File: src/rtl/pht_ctrl_pkg.sv
// Shared predictor types for the pattern-history-table controller.
// pht_idx_t is the table index / global-history width; ckpt_t is the
// checkpoint recorded for every in-flight predicted branch.
package pht_ctrl_pkg;

  // Table has 16 counters, so index and history are both 4 bits wide.
  localparam int PHT_HIST_W = 4;

  typedef logic [PHT_HIST_W-1:0] pht_idx_t;

  // Checkpoint of one predicted branch:
  //   idx  - table index used for the lookup (counter to train later)
  //   pred - direction returned to fetch
  //   ghr  - speculative history *before* this branch was shifted in,
  //          so a mispredict can rebuild history from this point
  typedef struct packed {
    pht_idx_t idx;
    logic     pred;
    pht_idx_t ghr;
  } ckpt_t;

  // Shift one outcome into the low end of a history register.
  function automatic pht_idx_t ghr_shift(input pht_idx_t ghr, input logic bit_in);
    return {ghr[PHT_HIST_W-2:0], bit_in};
  endfunction

endpackage

File: src/rtl/bp_ckpt_fifo.sv
// Checkpoint FIFO for in-flight predicted branches.
// Synchronous, power-of-two depth, head entry visible combinationally on dout.
// clear wins over push and pop in the same cycle; the head is still readable
// that cycle so the caller can consume it before the wipe takes effect.
// push while full and pop while empty are ignored.
module bp_ckpt_fifo
  import pht_ctrl_pkg::*;
#(
  parameter int DEPTH = 4,
  localparam int AW = $clog2(DEPTH),
  localparam int CW = AW + 1
) (
  input  logic          clk,
  input  logic          reset_n,
  input  logic          push,
  input  logic          pop,
  input  logic          clear,
  input  ckpt_t         din,
  output ckpt_t         dout,
  output logic          empty,
  output logic [CW-1:0] count
);

  ckpt_t         mem [DEPTH];
  logic [AW-1:0] wr_ptr;
  logic [AW-1:0] rd_ptr;
  logic          full;
  logic          do_push;
  logic          do_pop;

  assign full    = (count == CW'(DEPTH));
  assign empty   = (count == '0);
  assign do_push = push && !full && !clear;
  assign do_pop  = pop && !empty && !clear;
  assign dout    = mem[rd_ptr];

  // Storage write; contents need no reset because count gates every read.
  always_ff @(posedge clk) begin
    if (do_push) begin
      mem[wr_ptr] <= din;
    end
  end

  // Pointers wrap naturally at DEPTH (power of two); count tracks occupancy.
  always_ff @(posedge clk) begin
    if (!reset_n || clear) begin
      wr_ptr <= '0;
      rd_ptr <= '0;
      count  <= '0;
    end else begin
      if (do_push) wr_ptr <= wr_ptr + AW'(1);
      if (do_pop)  rd_ptr <= rd_ptr + AW'(1);
      case ({do_push, do_pop})
        2'b10:   count <= count + CW'(1);
        2'b01:   count <= count - CW'(1);
        default: count <= count;
      endcase
    end
  end

endmodule

File: src/rtl/pht_ctrl.sv
// Gshare branch-prediction controller for a 16-entry two-bit-counter table.
// Forms the lookup index at IF, checkpoints each prediction, and at EX issues
// the registered counter update and repairs global history on mispredict.
// Optional build macro: PHT_CTRL_STATS_EN adds saturating stat_pred/stat_miss.
//
// Handshake: IF_valid is a request; IF_stall is its inverse-ready. A branch is
// accepted only in a cycle with IF_valid=1 and IF_stall=0 (and no flush or
// mispredict squashing it); fetch must hold the branch otherwise. EX_valid has
// no ready: it always refers to the oldest in-flight branch and is consumed
// the cycle it is asserted.
module pht_ctrl
  import pht_ctrl_pkg::*;
#(
  parameter int HIST_W     = PHT_HIST_W,  // must equal the table index width
  parameter int FIFO_DEPTH = 4,           // power of two, >= 2
  localparam int CW = $clog2(FIFO_DEPTH) + 1
) (
  input  logic              clk,
  input  logic              reset_n,
  input  logic              IF_valid,
  input  logic [HIST_W-1:0] IF_pc_bits,
  input  logic              pht_prediction,
  output logic [HIST_W-1:0] pht_idx,
  output logic              IF_pred_taken,
  output logic              IF_stall,
  input  logic              EX_valid,
  input  logic              EX_taken,
  input  logic              flush,
  output logic              pht_load,
  output logic [HIST_W-1:0] EX_pht_idx,
  output logic              EX_branch_flag,
  output logic              mispredict,
  output logic              resolve_err
`ifdef PHT_CTRL_STATS_EN
  ,
  output logic [15:0]       stat_pred,
  output logic [15:0]       stat_miss
`endif
);

  pht_idx_t      spec_ghr;
  pht_idx_t      commit_ghr;
  pht_idx_t      spec_ghr_nxt;
  pht_idx_t      commit_ghr_nxt;
  ckpt_t         head;
  ckpt_t         push_ckpt;
  logic          fifo_empty;
  logic [CW-1:0] count;
  logic          push_req;
  logic          pop_req;
  logic          mis_now;
  logic          fifo_push;
  logic          fifo_clear;

  // Lookup path: purely combinational every cycle.
  assign pht_idx       = IF_pc_bits ^ spec_ghr;
  assign IF_pred_taken = pht_prediction;
  assign IF_stall      = (count == CW'(FIFO_DEPTH));

  // A fetched branch is accepted into the window unless the window is full.
  assign push_req  = IF_valid && !IF_stall;
  assign pop_req   = EX_valid && !fifo_empty;
  assign mis_now   = pop_req && (head.pred != EX_taken);

  // Mispredict and flush both squash everything younger, including a
  // branch arriving this very cycle.
  assign fifo_clear = mis_now || flush;
  assign fifo_push  = push_req && !fifo_clear;

  assign push_ckpt.idx  = pht_idx;
  assign push_ckpt.pred = pht_prediction;
  assign push_ckpt.ghr  = spec_ghr;

  bp_ckpt_fifo #(
    .DEPTH (FIFO_DEPTH)
  ) u_fifo (
    .clk     (clk),
    .reset_n (reset_n),
    .push    (fifo_push),
    .pop     (pop_req),
    .clear   (fifo_clear),
    .din     (push_ckpt),
    .dout    (head),
    .empty   (fifo_empty),
    .count   (count)
  );

  // Next-state for both history registers. Mispredict rebuilds from the
  // head checkpoint; flush falls back to committed history (after this
  // cycle's resolution); otherwise an accepted push shifts its prediction in.
  always_comb begin
    commit_ghr_nxt = commit_ghr;
    spec_ghr_nxt   = spec_ghr;
    if (pop_req) begin
      commit_ghr_nxt = ghr_shift(commit_ghr, EX_taken);
    end
    if (mis_now) begin
      spec_ghr_nxt = ghr_shift(head.ghr, EX_taken);
    end else if (flush) begin
      spec_ghr_nxt = commit_ghr_nxt;
    end else if (fifo_push) begin
      spec_ghr_nxt = ghr_shift(spec_ghr, pht_prediction);
    end
  end

  // History registers.
  always_ff @(posedge clk) begin
    if (!reset_n) begin
      spec_ghr   <= '0;
      commit_ghr <= '0;
    end else begin
      spec_ghr   <= spec_ghr_nxt;
      commit_ghr <= commit_ghr_nxt;
    end
  end

  // Registered table update and status: one-cycle pulses after resolution.
  always_ff @(posedge clk) begin
    if (!reset_n) begin
      pht_load       <= 1'b0;
      EX_pht_idx     <= '0;
      EX_branch_flag <= 1'b0;
      mispredict     <= 1'b0;
      resolve_err    <= 1'b0;
    end else begin
      pht_load   <= pop_req;
      mispredict <= mis_now;
      if (pop_req) begin
        EX_pht_idx     <= head.idx;
        EX_branch_flag <= EX_taken;
      end
      if (EX_valid && fifo_empty) begin
        resolve_err <= 1'b1;
      end
    end
  end

`ifdef PHT_CTRL_STATS_EN
  // Saturating event counters: accepted pushes and mispredict pulses.
  always_ff @(posedge clk) begin
    if (!reset_n) begin
      stat_pred <= '0;
      stat_miss <= '0;
    end else begin
      if (fifo_push && (stat_pred != 16'hFFFF)) stat_pred <= stat_pred + 16'd1;
      if (mis_now   && (stat_miss != 16'hFFFF)) stat_miss <= stat_miss + 16'd1;
    end
  end
`endif

endmodule

File: config.mk
export PLATFORM = asap7
export DESIGN_NAME = pht_ctrl
export DESIGN_NICKNAME = d
export VERILOG_FILES = /design/src/rtl/pht_ctrl_pkg.sv /design/src/rtl/bp_ckpt_fifo.sv /design/src/rtl/pht_ctrl.sv
export SDC_FILE = /design/constraint.sdc
export NUM_CORES = 1
export LEC_CHECK = 0
export BUFFER_PORTS_ARGS = -buffer_cell BUFx2_ASAP7_75t_R
export CAP_MARGIN = 20
export CORE_MARGIN = 1
export CORE_UTILIZATION = 60
export CORNER = TC
export CTS_CLUSTER_DIAMETER = 30
export DETAILED_ROUTE_END_ITERATION = 8
export HOLD_SLACK_MARGIN = 15.0
export PLACE_DENSITY = 0.84
export SKIP_CTS_REPAIR_TIMING = 1
export SYNTH_ARGS = -nofsm -noshare
export SYNTH_HDL_FRONTEND = slang
export SYNTH_SLANG_ARGS = --single-unit
File: constraint.sdc
# times in ps, capacitances in fF
create_clock -name clk -period 350 [get_ports clk]
set_clock_uncertainty 5 [all_clocks]
set_input_delay 35 -clock clk [delete_from_list [all_inputs] [get_ports clk]]
set_output_delay 35 -clock clk [all_outputs]
set_load 5 [all_outputs]
After elaboration in Yosys (flattened, before gate mapping)
Memories as Yosys holds them, arrays and structs flattened. A register that Yosys moved wholly into a read port is not among the register bits.
Index checks and enable logic that the tools add are counted.
{"block": "op_classes", "add_sub_neg": 4, "muxes": 9, "bitwise": 1, "n_eq_ne": 4, "n_reduce_logical": 18}
{"op": "4-bit 2-to-1 mux", "count": 4}
{"op": "1-bit logical AND", "count": 9}
{"op": "3-bit one-hot mux with 2 select lines", "count": 1}
{"op": "2-bit by 1-bit adder with 2-bit output, second input constant", "count": 2}
{"op": "1-bit logical NOT", "count": 4}
{"op": "2-bit 2-to-1 mux", "count": 2}
{"op": "4-bit bitwise XOR", "count": 1}
{"op": "3-bit by 1-bit adder with 3-bit output, second input constant", "count": 1}
{"op": "3-bit == test, second input constant", "count": 1}
{"op": "3-bit logical NOT", "count": 1}
{"op": "3-bit nonzero test", "count": 1}
{"op": "3-bit by 1-bit subtractor with 3-bit output, second input constant", "count": 1}
{"op": "2-bit by 1-bit == test with 1-bit output, second input constant", "count": 1}
{"op": "2-bit == test, second input constant", "count": 1}
{"op": "1-bit logical OR", "count": 2}
{"op": "1-bit 2-to-1 mux", "count": 2}
{"op": "2-bit nonzero test", "count": 1}
{"op": "1-bit inequality test", "count": 1}
{"block": "word_totals", "regBits": 23, "memories": 1, "in_bits": 11, "ramBits": 36, "out_inout_bits": 14}
{"memory": "u_fifo.mem", "depth": 4, "width": 9, "rd": 1, "rd_clocked_by_memory_dff": 1, "wr": 1, "line_no": "bp_ckpt_fifo.sv:24", "text": "ckpt_t mem [DEPTH];"}

Longest topological paths before layout
Gate-level depths: netlist (run 1).
{"block": "logic_depth", "depth_word": 11, "mapped_depth": 10}

Modules after synthesis
Synthesis (run 1) repeated with hierarchy kept, for this count alone.
{"block": "unflattened", "hier_cells": 342, "area_unflattened_um2": 43.361}
{"mod": "bp_ckpt_fifo", "instances": 1, "cells_per_inst": 244, "area_per_inst_um2": 31.143}
{"mod": "pht_ctrl", "instances": 1, "cells_per_inst": 98, "area_per_inst_um2": 12.218}

Least setup slack after synthesis (run 1)
No wires, ideal clock.
{"block": "synth_timing", "kind": "register -> register", "startpoint": "reg (tool-made name)", "endpoint": "mem u_fifo.mem[3][8] (netlist bit)", "t_required_ps": 326.5, "t_arrival_ps": 302.1, "path_stages_with_launch": 10, "path_slack_ps": 24.4, "synth_period_minus_slack_ps": 325.6, "cell_sequence": "DFFHQNx1 > INVx4 > OA211x2 > BUFx6f > OA21x2 > OR5x1 > BUFx6f > BUFx12f > NAND2x2 > OA21x2"}
{"element": "end, declared", "line_no": "bp_ckpt_fifo.sv:24"}

Worst setup path after layout (run 1)
{"block": "layout_timing", "startpoint": "reg u_fifo.count[2]", "endpoint": "mem u_fifo.mem[1][2] (netlist bit)"}
{"block": "layout_between", "elab_chain_cells": 11}
{"element": "start, declared", "line_no": "bp_ckpt_fifo.sv:21", "text": "output logic [CW-1:0] count"}
{"element": "start signal, assigned", "line_no": "bp_ckpt_fifo.sv:54", "text": "2'b10: count <= count + CW'(1);"}
{"element": "start signal, assigned", "line_no": "bp_ckpt_fifo.sv:55", "text": "2'b01: count <= count - CW'(1);"}
{"element": "start signal, assigned", "line_no": "bp_ckpt_fifo.sv:56", "text": "default: count <= count;"}
{"element": "3-bit logical NOT", "line_no": "bp_ckpt_fifo.sv:32", "text": "assign empty = (count == '0);"}
{"element": "1-bit logical NOT", "line_no": "pht_ctrl.sv:62", "text": "assign pop_req = EX_valid && !fifo_empty;"}
{"element": "1-bit logical AND", "line_no": "pht_ctrl.sv:62"}
{"element": "1-bit logical AND", "line_no": "pht_ctrl.sv:63", "text": "assign mis_now = pop_req && (head.pred != EX_taken);"}
{"element": "1-bit logical OR", "line_no": "pht_ctrl.sv:67", "text": "assign fifo_clear = mis_now || flush;"}
{"element": "1-bit logical NOT", "line_no": "bp_ckpt_fifo.sv:33, pht_ctrl.sv:68"}
{"element": "1-bit logical AND", "line_no": "pht_ctrl.sv:68", "text": "assign fifo_push = push_req && !fifo_clear;"}
{"element": "1-bit logical AND", "line_no": "bp_ckpt_fifo.sv:33", "text": "assign do_push = push && !full && !clear;"}
{"element": "1-bit logical AND *", "line_no": "bp_ckpt_fifo.sv:33"}
{"element": "1-bit 2-to-1 mux *", "line_no": "bp_ckpt_fifo.sv:39", "text": "if (do_push) begin"}
{"element": "1-bit 2-to-1 mux (not written as such) *", "line_no": "bp_ckpt_fifo.sv:40", "text": "mem[wr_ptr] <= din;"}
Mark *: on every way between the ends. The rest lies on a longest branch, timed or not.

==> metrics.md, run 1 <==
| Metric | Value |
|---|---|
| Reg2reg start | u_fifo.count[2]$_SDFFE_PP0P_ |
| Synth Cell Area | between 40 and 50 sq um |
| Largest cells by area after synthesis | DFFHQNx1 40%, OA21x2 9.0%, NAND2x1 8.9%, OA211x2 6.7%, INVx1 4.2% |
| Vias/cell | 7.12 |
| Latest clock arrival within the worst-skew pair | 63 ps |
| Initial Util | 0.624 |
| Max Fanout on Critical Path | 16 |
| GRT Total Usage | 0.0899 |
| Leak | 0.0419 uW |
| Worst path required time | about 390 ps |
| CP bufs+invs | 1 |
| RR Endpoint | u_fifo.mem[1][2]$_DFFE_PP_ |
| Reg area | 16.6 sq um |
| Final hold vios | 0 |
| Final worst slack | roughly 23 ps |
| Util after Layout | 0.688 |
| Die H | 10.4 um |
| Area of the multi-input gates | ~21 sq um |
| Num CTS Buffers | 9 |
| Total negative setup slack | 0 ps |
| Reg2reg setup slack | 23 ps |
| NumNets Final | 361 |
| Clock sink count | 57 |
| Critical Path AT | 370 ps |
| Ant. Diodes | 0 |
| H-tree levels | 3 |
| CP delay by family, top | simple AND/OR/NAND/NOR gates |
| Hold path startpoint | EX_taken |
| Avg Inst Size Synth | 0.131 sq um |
| Die Wd | 10.4 um |
| Syn Nets | roughly 330 |
| CP endpoint kind | flip-flop |
| Number of top-level pins | 25 |
| IO Port Bufs | 24 |
| Worst Hold Class | in -> reg |
| Clock-pin slew on the worst setup and hold paths | 30 ps |
| Final setup violation count | 0 |
| Most frequent CP cell | OA21x2 |
| Cell with the most instances after synthesis | DFFHQNx1 |
| Placement Rows | 30 |
| Peak supply drop | around 3 mV |
| First-pass GRT wire length | 1240 um |
| Startpoint Class | flip-flop |
| Top cell type by total area after synthesis | DFFHQNx1 |
| Post-synth top area share | 0.395 |
| Final period util | 0.933 |
| CP max-delay cell | DFFHQNx1 |
| Crit path cell chain | NAND3x1, AND3x1, OA21x2, OR5x1, BUFx3, NAND2x1, OA21x2 |
| Grt total ovfl | 0 |
| Critical path type | reg -> reg |
| Finished Layout Cells | 415 |
| DP Cell Count | 393 |
| Synth warn | 1 |
| Synth top cells by count | 57 x DFFHQNx1, 43 x NAND2x1, 40 x INVx1, 37 x OA21x2, 24 x OA211x2 |
| Die area | 108 sq um |
| Worst Setup SP | u_fifo.count[2]$_SDFFE_PP0P_ |
| Endpoint, Worst Hold | u_fifo.count[2]$_SDFFE_PP0P_ |
| Asr flop ratio synth | 0 |
| Post-synthesis sequential area ratio | 0.395 |
| DR pass1 iterations | 4 |
| Max Clk Rate | 3060 MHz |
| Reg2Reg Depth | 7 |
| Routed WL | 775 um |
| Remaining antenna violation count | 0 |
| Gpl congestion | 0.588 |
| Max clock buf depth | 2 |
| Wire per inst | between 1.5 and 2 um |
| Via count | 2953 |
| CTS Root Cell | BUFx2 |
| Area of the core | approximately 67 sq um |
| Hold slack | 19.3 ps |
| Residual DRC | 0 |
| #FFs+latches synth | 57 |
| Vias in the first global route | between 2k and 3k |
| Status | finished, final reports clean |
| Netlist cell types | 32 |
| Share of cells above drive strength 1 | 0.411 |
| DP Worst Slack | 29.6 ps |
| Power Density | 11100 nW/um^2 |
| Filler cell count | approximately 350 |
| Primary FF master, synth | DFFHQNx1 |
| Synth Instances | 321 |
| Slew margin rel. | 0.680 |
| Max-cap violations | 0 |
| Area growth syn-to-layout | 10.1% |
| Max incr delay on CP | about 83 ps |
| Worst-margin pin slew | between 100 and 150 ps |
| HPWL after DPL | 554 um |
| Pin count of the biggest net entering global routing | 29 |
| Hold Crit Depth | 5 |
| Tmin final | 327 ps |
| DR iter-0 viols | 94 |
| CTS tree | built |
| RSZ-0062 raised after global routing | no |
| Max-slew violation count | 0 |
-- how the worst max path moves through the flow --
stage,end,slack (ps),cells after the start
2_1_floorplan,u_fifo.mem[3][8]$_DFFE_PP_,24,9
3_3_place_gp,u_fifo.mem[1][7]$_DFFE_PP_,32,7
3_5_place_dp,u_fifo.mem[1][5]$_DFFE_PP_,30,7
6_report,u_fifo.mem[1][2]$_DFFE_PP_,23,7
4_1_cts,u_fifo.mem[0][7]$_DFFE_PP_,28,6
5_1_grt,u_fifo.mem[1][2]$_DFFE_PP_,14,7
-- registers in the layout (all words and copies together) (netlist names), named ones only --
| register | cells |
|---|---|
| pht_load | 1 |
| u_fifo.wr_ptr | 2 |
| EX_pht_idx | 4 |
| u_fifo.rd_ptr | 2 |
| spec_ghr | 4 |
| commit_ghr | 4 |
| u_fifo.mem | 32 |
| EX_branch_flag | 1 |
| u_fifo.count | 3 |
| mispredict | 1 |
| resolve_err | 1 |
-- metrics by stage --
stage          power (uW)  instance area, sq um
2_1_floorplan         340                  42.1
3_3_place_gp          352                  44.0
3_5_place_dp          353                  44.0
4_1_cts               513                  45.9
5_1_grt               527                  46.3
6_report              514                  46.3
-- report_power, final --
| group | switching [uW] | internal (uW) | total (uW) |
|---|---|---|---|
| registers | 16.4 | 228 | 245 |
| logic | 47.5 | 54.9 | 102 |
| clock network | 72.4 | 94.5 | 167 |
| total | 136 | 378 | 514 |
-- per-layer routing --
metal / track usage / wire length (um) / vias to the layer above
M5: 0.0294 / 23 / 0
M3: 0.173 / 375 / 184
M6: 0 / 0 / 0
M1: - / - / 1156
M4: 0.0286 / 82 / 29
M2: 0.208 / 293 / 1584
M7: 0 / 0 / -
-- worst reg2reg max path: stages (launching register included) --
cell      delay [ps]
DFFHQNx1          83
NAND3x1           27
AND3x1            40
OA21x2            33
OR5x1             47
BUFx3             34
NAND2x1           22
OA21x2            23
-- cell families after synthesis --
logic type,Yosys count,synth area share
AND/OR/NAND/NOR,110,0.252
XOR/XNOR,7,0.0267
flip-flops,57,0.395
buffers and inverters,61,0.0998
AO/OA/AOI/OAI,86,0.227
-- placed cells by master (no fill, tap or decap), drive strengths merged, types with 6 or more instances in the layout --
| master | count |
|---|---|
| DFFHQN | 57 |
| AO21 | 9 |
| AND3 | 18 |
| INV | 43 |
| XNOR2 | 6 |
| BUF | 52 |
| OA21 | 37 |
| AND2 | 10 |
| OA211 | 24 |
| NAND2 | 45 |
| OR3 | 21 |
-- cell type report --
| cell class | count | area share |
|---|---|---|
| clock inverter | 2 | 0.00315 |
| multi-input combinational | 203 | 0.459 |
| inverter | 41 | 0.0397 |
| tap | 60 | 0.0378 |
| timing repair buffer | 38 | 0.0636 |
| clock buffer | 14 | 0.0384 |
| sequential | 57 | 0.359 |
Power figures use the tool's default switching activity.
==> run 2: changes to the inputs <==
clock period = 363 ps   (was 350 ps; I/O delays follow)
==> run 2 against run 1 <==
Sequential cell count is the same. Via count down 2.2%. Sequential power decreased by 4%. Fmax down 7.3%. Largest power group unchanged.
==> metrics.md, run 2 (synthesis results as in run 1) <==
| Metric | Value |
|---|---|
| Ant. Diodes | 0 |
| Tmin final | about 350 ps |
| Clock sink count | 57 |
| CTS Root Cell | BUFx2 |
| IO Port Bufs | 24 |
| Max FFs per register | 32 |
| Finished Layout Cells | 414 |
| Worst Hold Class | in -> reg |
| Die area | about 110 sq um |
| Max clock buf depth | 2 |
| Worst path required time | 407 ps |
| Critical Path AT | 397 ps |
| Number of top-level pins | 25 |
| Comb power frac | 0.204 |
| Routed WL | 765 um |
| Final hold vios | 0 |
| Most common cell after layout, fill and taps aside | DFFHQNx1 |
| Reg with most FFs | u_fifo.mem |
| Area growth syn-to-layout | 9.08% |
| Net Sw Power | 129 uW |
| Initial Util | 0.624 |
| Final setup violation count | 0 |
| Final period util | 0.971 |
| NumNets Final | 360 |
| Max Clk Rate | approximately 2800 MHz |
| Gpl congestion | 0.579 |
| Area of the core | between 60 and 70 sq um |
| Residual DRC | 0 |
| GRT Total Usage | 0.0903 |
| Most frequent cells in the layout | 57 x DFFHQNx1, 43 x NAND2x1, 42 x BUFx2 |
| First-pass GRT wire length | 1240 um |
| Peak supply drop | 2.26 mV |
| Slew margin rel. | 0.694 |
| Reg2reg setup slack | 11 ps |
| Max Fanout on Critical Path | 17 |
| Worst-margin pin slew | 97.9 ps |
| Share of cells above drive strength 1 | 0.410 |
| Die Wd | 10.4 um |
| CTS tree | built |
| DR pass1 iterations | 3 |
| DP Cell Count | 391 |
| Die H | just over 10 um |
| Clock group share of total power | 0.299 |
| Placement Rows | 30 |
| P_int | about 350 uW |
| Remaining antenna violation count | 0 |
| Via count | 2887 |
| Clock-pin slew on the worst setup and hold paths | 28 ps |
| DR iter-0 viols | 104 |
| Filler cell count | 356 |
| Wire per inst | 1.85 um |
| Status | finished, final reports clean |
| CP endpoint kind | flip-flop |
| Power Density | 10400 nW/um^2 |
| Num CTS Buffers | 9 |
| Startpoint Class | flip-flop |
| Pin count of the biggest net entering global routing | 19 |
| Switching share of power | 0.271 |
| Max-cap violations | 0 |
| Vias in the first global route | 2674 |
| Leak | between 0.04 and 0.05 uW |
| Design Power | 476 uW |
| RSZ-0062 raised after global routing | no |
| Flop pwr share | 0.497 |
| Critical path type | reg -> reg |
| Latest clock arrival within the worst-skew pair | 63 ps |
| Max-slew violation count | 0 |
| Grt total ovfl | 0 |
| Vias/cell | 6.97 |
| HPWL after DPL | between 500 and 600 um |
| H-tree levels | 3 |
| Total negative setup slack | 0 ps |
run 2: critical path, cell delays in order (launching register included):
cell and delay, ps:
DFFHQNx1 87, INVx4 21, OA211x2 57, OA21x2 37
OR5x1 47, BUFx3 36, NAND2x1 20, OA21x2 24
run 2: metrics by stage:
stage	utilization	hold slack (ps)	area, sq um	setup slack (ps)
after floorplan	-	42.1	42.1	37.4
after global placement	0.649	51.1	43.7	22.1
after detailed placement	0.649	50.9	43.7	19.5
after CTS	0.674	-2.00	45.4	18.1
after global routing	0.681	17.1	45.9	4.75
final	0.681	20.4	45.9	10.6
run 2: final timing paths:
check / start / endpoint / cells past startpoint
setup reg to reg: flip-flop / u_fifo.mem[3][1]$_DFFE_PP_ / 7
hold / removal: EX_taken / u_fifo.count[2]$_SDFFE_PP0P_ / 5
hold reg to reg: u_fifo.mem[0][0]$_DFFE_PP_ / u_fifo.mem[0][0]$_DFFE_PP_ / 1
setup / recovery: flip-flop / u_fifo.mem[3][1]$_DFFE_PP_ / 7
run 2: cell type report:
class,instances,area [sq um],share of cell area
repair buffers,37,2.78,0.0607
inverters,41,1.84,0.0400
clock buffers,16,1.65,0.0359
multi-input cells,203,21.2,0.463
flip-flops and latches,57,16.6,0.362
well taps,60,1.75,0.0381
run 2: per-layer routing:
layer,up-vias,part of all wire,wire [um],global-route usage
M1,1154,-,-,-
M2,1549,0.39,297,0.208
M3,154,0.49,374,0.172
M4,30,0.094,72,0.0368
M5,0,0.027,21,0.0244
M6,0,0,0,0
M7,-,0,0,0
run 2: power groups by stage:
stage	registers (uW)	clock network (uW)	logic, uW
after global placement	244	0	94.4
after detailed placement	244	0	95.1
after global routing	238	148	102
after CTS	236	142	95.7
after floorplan	242	0	86.0
final	236	142	97.3
==> run 3: changes to the inputs <==
MAX_ROUTING_LAYER = M5   (was not set)
SYNTH_HIERARCHICAL = 1   (was not set)
SYNTH_MINIMUM_KEEP_SIZE = 0   (was not set)
==> run 3 against run 2 <==
The run now ends with negative setup slack unresolved. Critical path type unchanged. Register-to-register slack got worse by 27 ps. Die area decreased by 2.4%. Hold slack got worse by 2.4 ps. Fmax decreased by 7.2%. First-iteration DRC count decreased by 34%. Worst setup slack got worse by 27 ps. Sequential share of layout area decreased by 2.4 points.
==> metrics.md, run 3 <==
| Metric | Value |
|---|---|
| Reg with most FFs | u_fifo/mem |
| Final period util | 1.05 |
| Max Clk Rate | 2630 MHz |
| Final setup violation count | 36 |
| DP Cell Count | 415 |
| Power Density | 9560 nW/um^2 |
| Max FFs per register | 32 |
| Critical Path AT | between 400 and 500 ps |
| Worst path required time | 407 ps |
| CTS Root Cell | BUFx2 |
| DR iter-0 viols | 69 |
| Die area | ~110 sq um |
| Endpoint, Worst Hold | u_fifo/mem[1][4]$_DFFE_PP_ |
| Number of top-level pins | 25 |
| Synth Cell Area | 40.8 sq um |
| First-pass GRT wire length | 1220 um |
| CTS tree | built |
| Max clock buf depth | 2 |
| Status | finished with violations |
| Max-cap violations | 0 |
| H-tree levels | 3 |
| Ant. Diodes | 0 |
| Finished Layout Cells | 448 |
| RSZ-0062 raised after global routing | yes |
| Max Fanout on Critical Path | 9 |
| M2 WL | 283 um |
| Area of the multi-input gates | 20.5 sq um |
| GRT Total Usage | 0.123 |
| Hold Crit Depth | 3 |
| Die Wd | about 10 um |
| Leak | ~0.049 uW |
| Die H | 10.2 um |
| Final worst slack | -16.8 ps |
| HPWL after DPL | 547 um |
| Gpl congestion | slightly below 0.6 |
| Reg2Reg Depth | 11 |
| Reg area | 16.6 sq um |
| Worst-margin pin slew | 98.3 ps |
| Placement Rows | 30 |
| Slew margin rel. | 0.693 |
| Worst Hold Class | in -> reg |
| Tmin final | 380 ps |
| Via count | 3016 |
| Area growth syn-to-layout | 20.2% |
| M3 wire length | 402 um |
| Syn Nets | 333 |
| Area of the core | 66.5 sq um |
| Startpoint Class | flip-flop |
| IO Port Bufs | 24 |
| Final hold vios | 0 |
| Remaining antenna violation count | 0 |
| Latest clock arrival within the worst-skew pair | 62 ps |
| Critical path type | reg -> reg |
| Synth Instances | 322 |
| Max-slew violation count | 0 |
| Routed WL | between 700 and 800 um |
| Synth warn | 33 |
| Filler cell count | between 300 and 400 |
| Most frequent cells in the layout | 58 x AO21x1, 57 x DFFHQNx1, 42 x INVx1 |
| Avg Inst Size Synth | approximately 0.13 sq um |
| Reg2reg setup slack | -17 ps |
| Residual DRC | 0 |
| CP endpoint kind | flip-flop |
| Util after Layout | 0.738 |
| DR pass1 iterations | 4 |
| NumNets Final | between 300 and 400 |
| Failing checks | negative setup slack |
| Vias in the first global route | ~2.8k |
| Clock-pin slew on the worst setup and hold paths | 30 ps |
| Vias/cell | 6.73 |
| Clock sink count | 57 |
| Most common cell after layout, fill and taps aside | AO21x1 |
| DR WL M4 | ~68 um |
| Wire per inst | 1.74 um |
| Initial Util | 0.614 |
| Pin count of the biggest net entering global routing | 29 |
| Peak supply drop | about 4 mV |
| Grt total ovfl | 0 |
| Num CTS Buffers | 9 |
| Hold path startpoint | pht_prediction |
| Share of cells above drive strength 1 | 0.345 |
| RR Endpoint | u_fifo/wr_ptr[0]$_SDFFE_PP0P_ |
[run 3: per-layer routing]
layer	global-route usage	up-vias	share of wire
M3	0.200	192	0.51
M7	-	-	0
M6	-	0	0
M2	0.201	1593	0.36
M1	-	1205	-
M4	0.0227	26	0.087
M5	0.0365	0	0.033
[run 3: worst max path at each step]
stage	startpoint	to	slack [ps]	depth (start not counted)
global route	flip-flop	u_fifo/wr_ptr[0]$_SDFFE_PP0P_	-27	11
detailed placement	flip-flop	u_fifo/mem[1][7]$_DFFE_PP_	-23	11
finish	flip-flop	u_fifo/wr_ptr[0]$_SDFFE_PP0P_	-17	11
global placement	flip-flop	u_fifo/mem[1][8]$_DFFE_PP_	-16	11
CTS	flip-flop	u_fifo/mem[1][7]$_DFFE_PP_	-30	11
floorplan	flip-flop	u_fifo/wr_ptr[1]$_SDFFE_PP0P_	-21	12
[run 3: metrics by stage]
step                instance area, sq um  setup TNS [ps]  hold WS (ps)  total power [uW]  worst slack (ps)
global route                        49.1            -698          15.2               480             -26.9
global placement                    45.0            -240          54.1               289             -16.0
CTS                                 47.2            -557         -1.20               464             -30.0
finish                              49.1            -372          18.0               469             -16.8
detailed placement                  45.0            -452          55.4               290             -22.8
floorplan                           41.4            -461          39.5               276             -21.3
[run 3: layout make-up]
class | count | share of cell area
well taps | 60 | 0.0357
clock inverters | 1 | 0.00149
repair buffers | 68 | 0.119
flip-flops and latches | 57 | 0.339
multi-input cells | 201 | 0.419
clock buffers | 15 | 0.0434
inverters | 46 | 0.0431
[run 3: report_power, final]
| part | switching (uW) | leakage [uW] | internal [uW] |
|---|---|---|---|
| logic | 37.5 | 0.0331 | 37.0 |
| clock network | 71.6 | 0.00294 | 111 |
| registers | 8.04 | 0.0126 | 204 |
| total | 117 | 0.0486 | 352 |
[run 3: critical path, cell delays in order, from the launching register on]
cell,delay (ps)
DFFHQNx1,72
NAND2x1,12
OA211x2,36
AO21x1,29
XOR2x1,32
AND3x4,29
OR2x6,26
AOI211x1,26
BUFx3,35
BUFx3,22
XNOR2x1,20
AND2x2,22
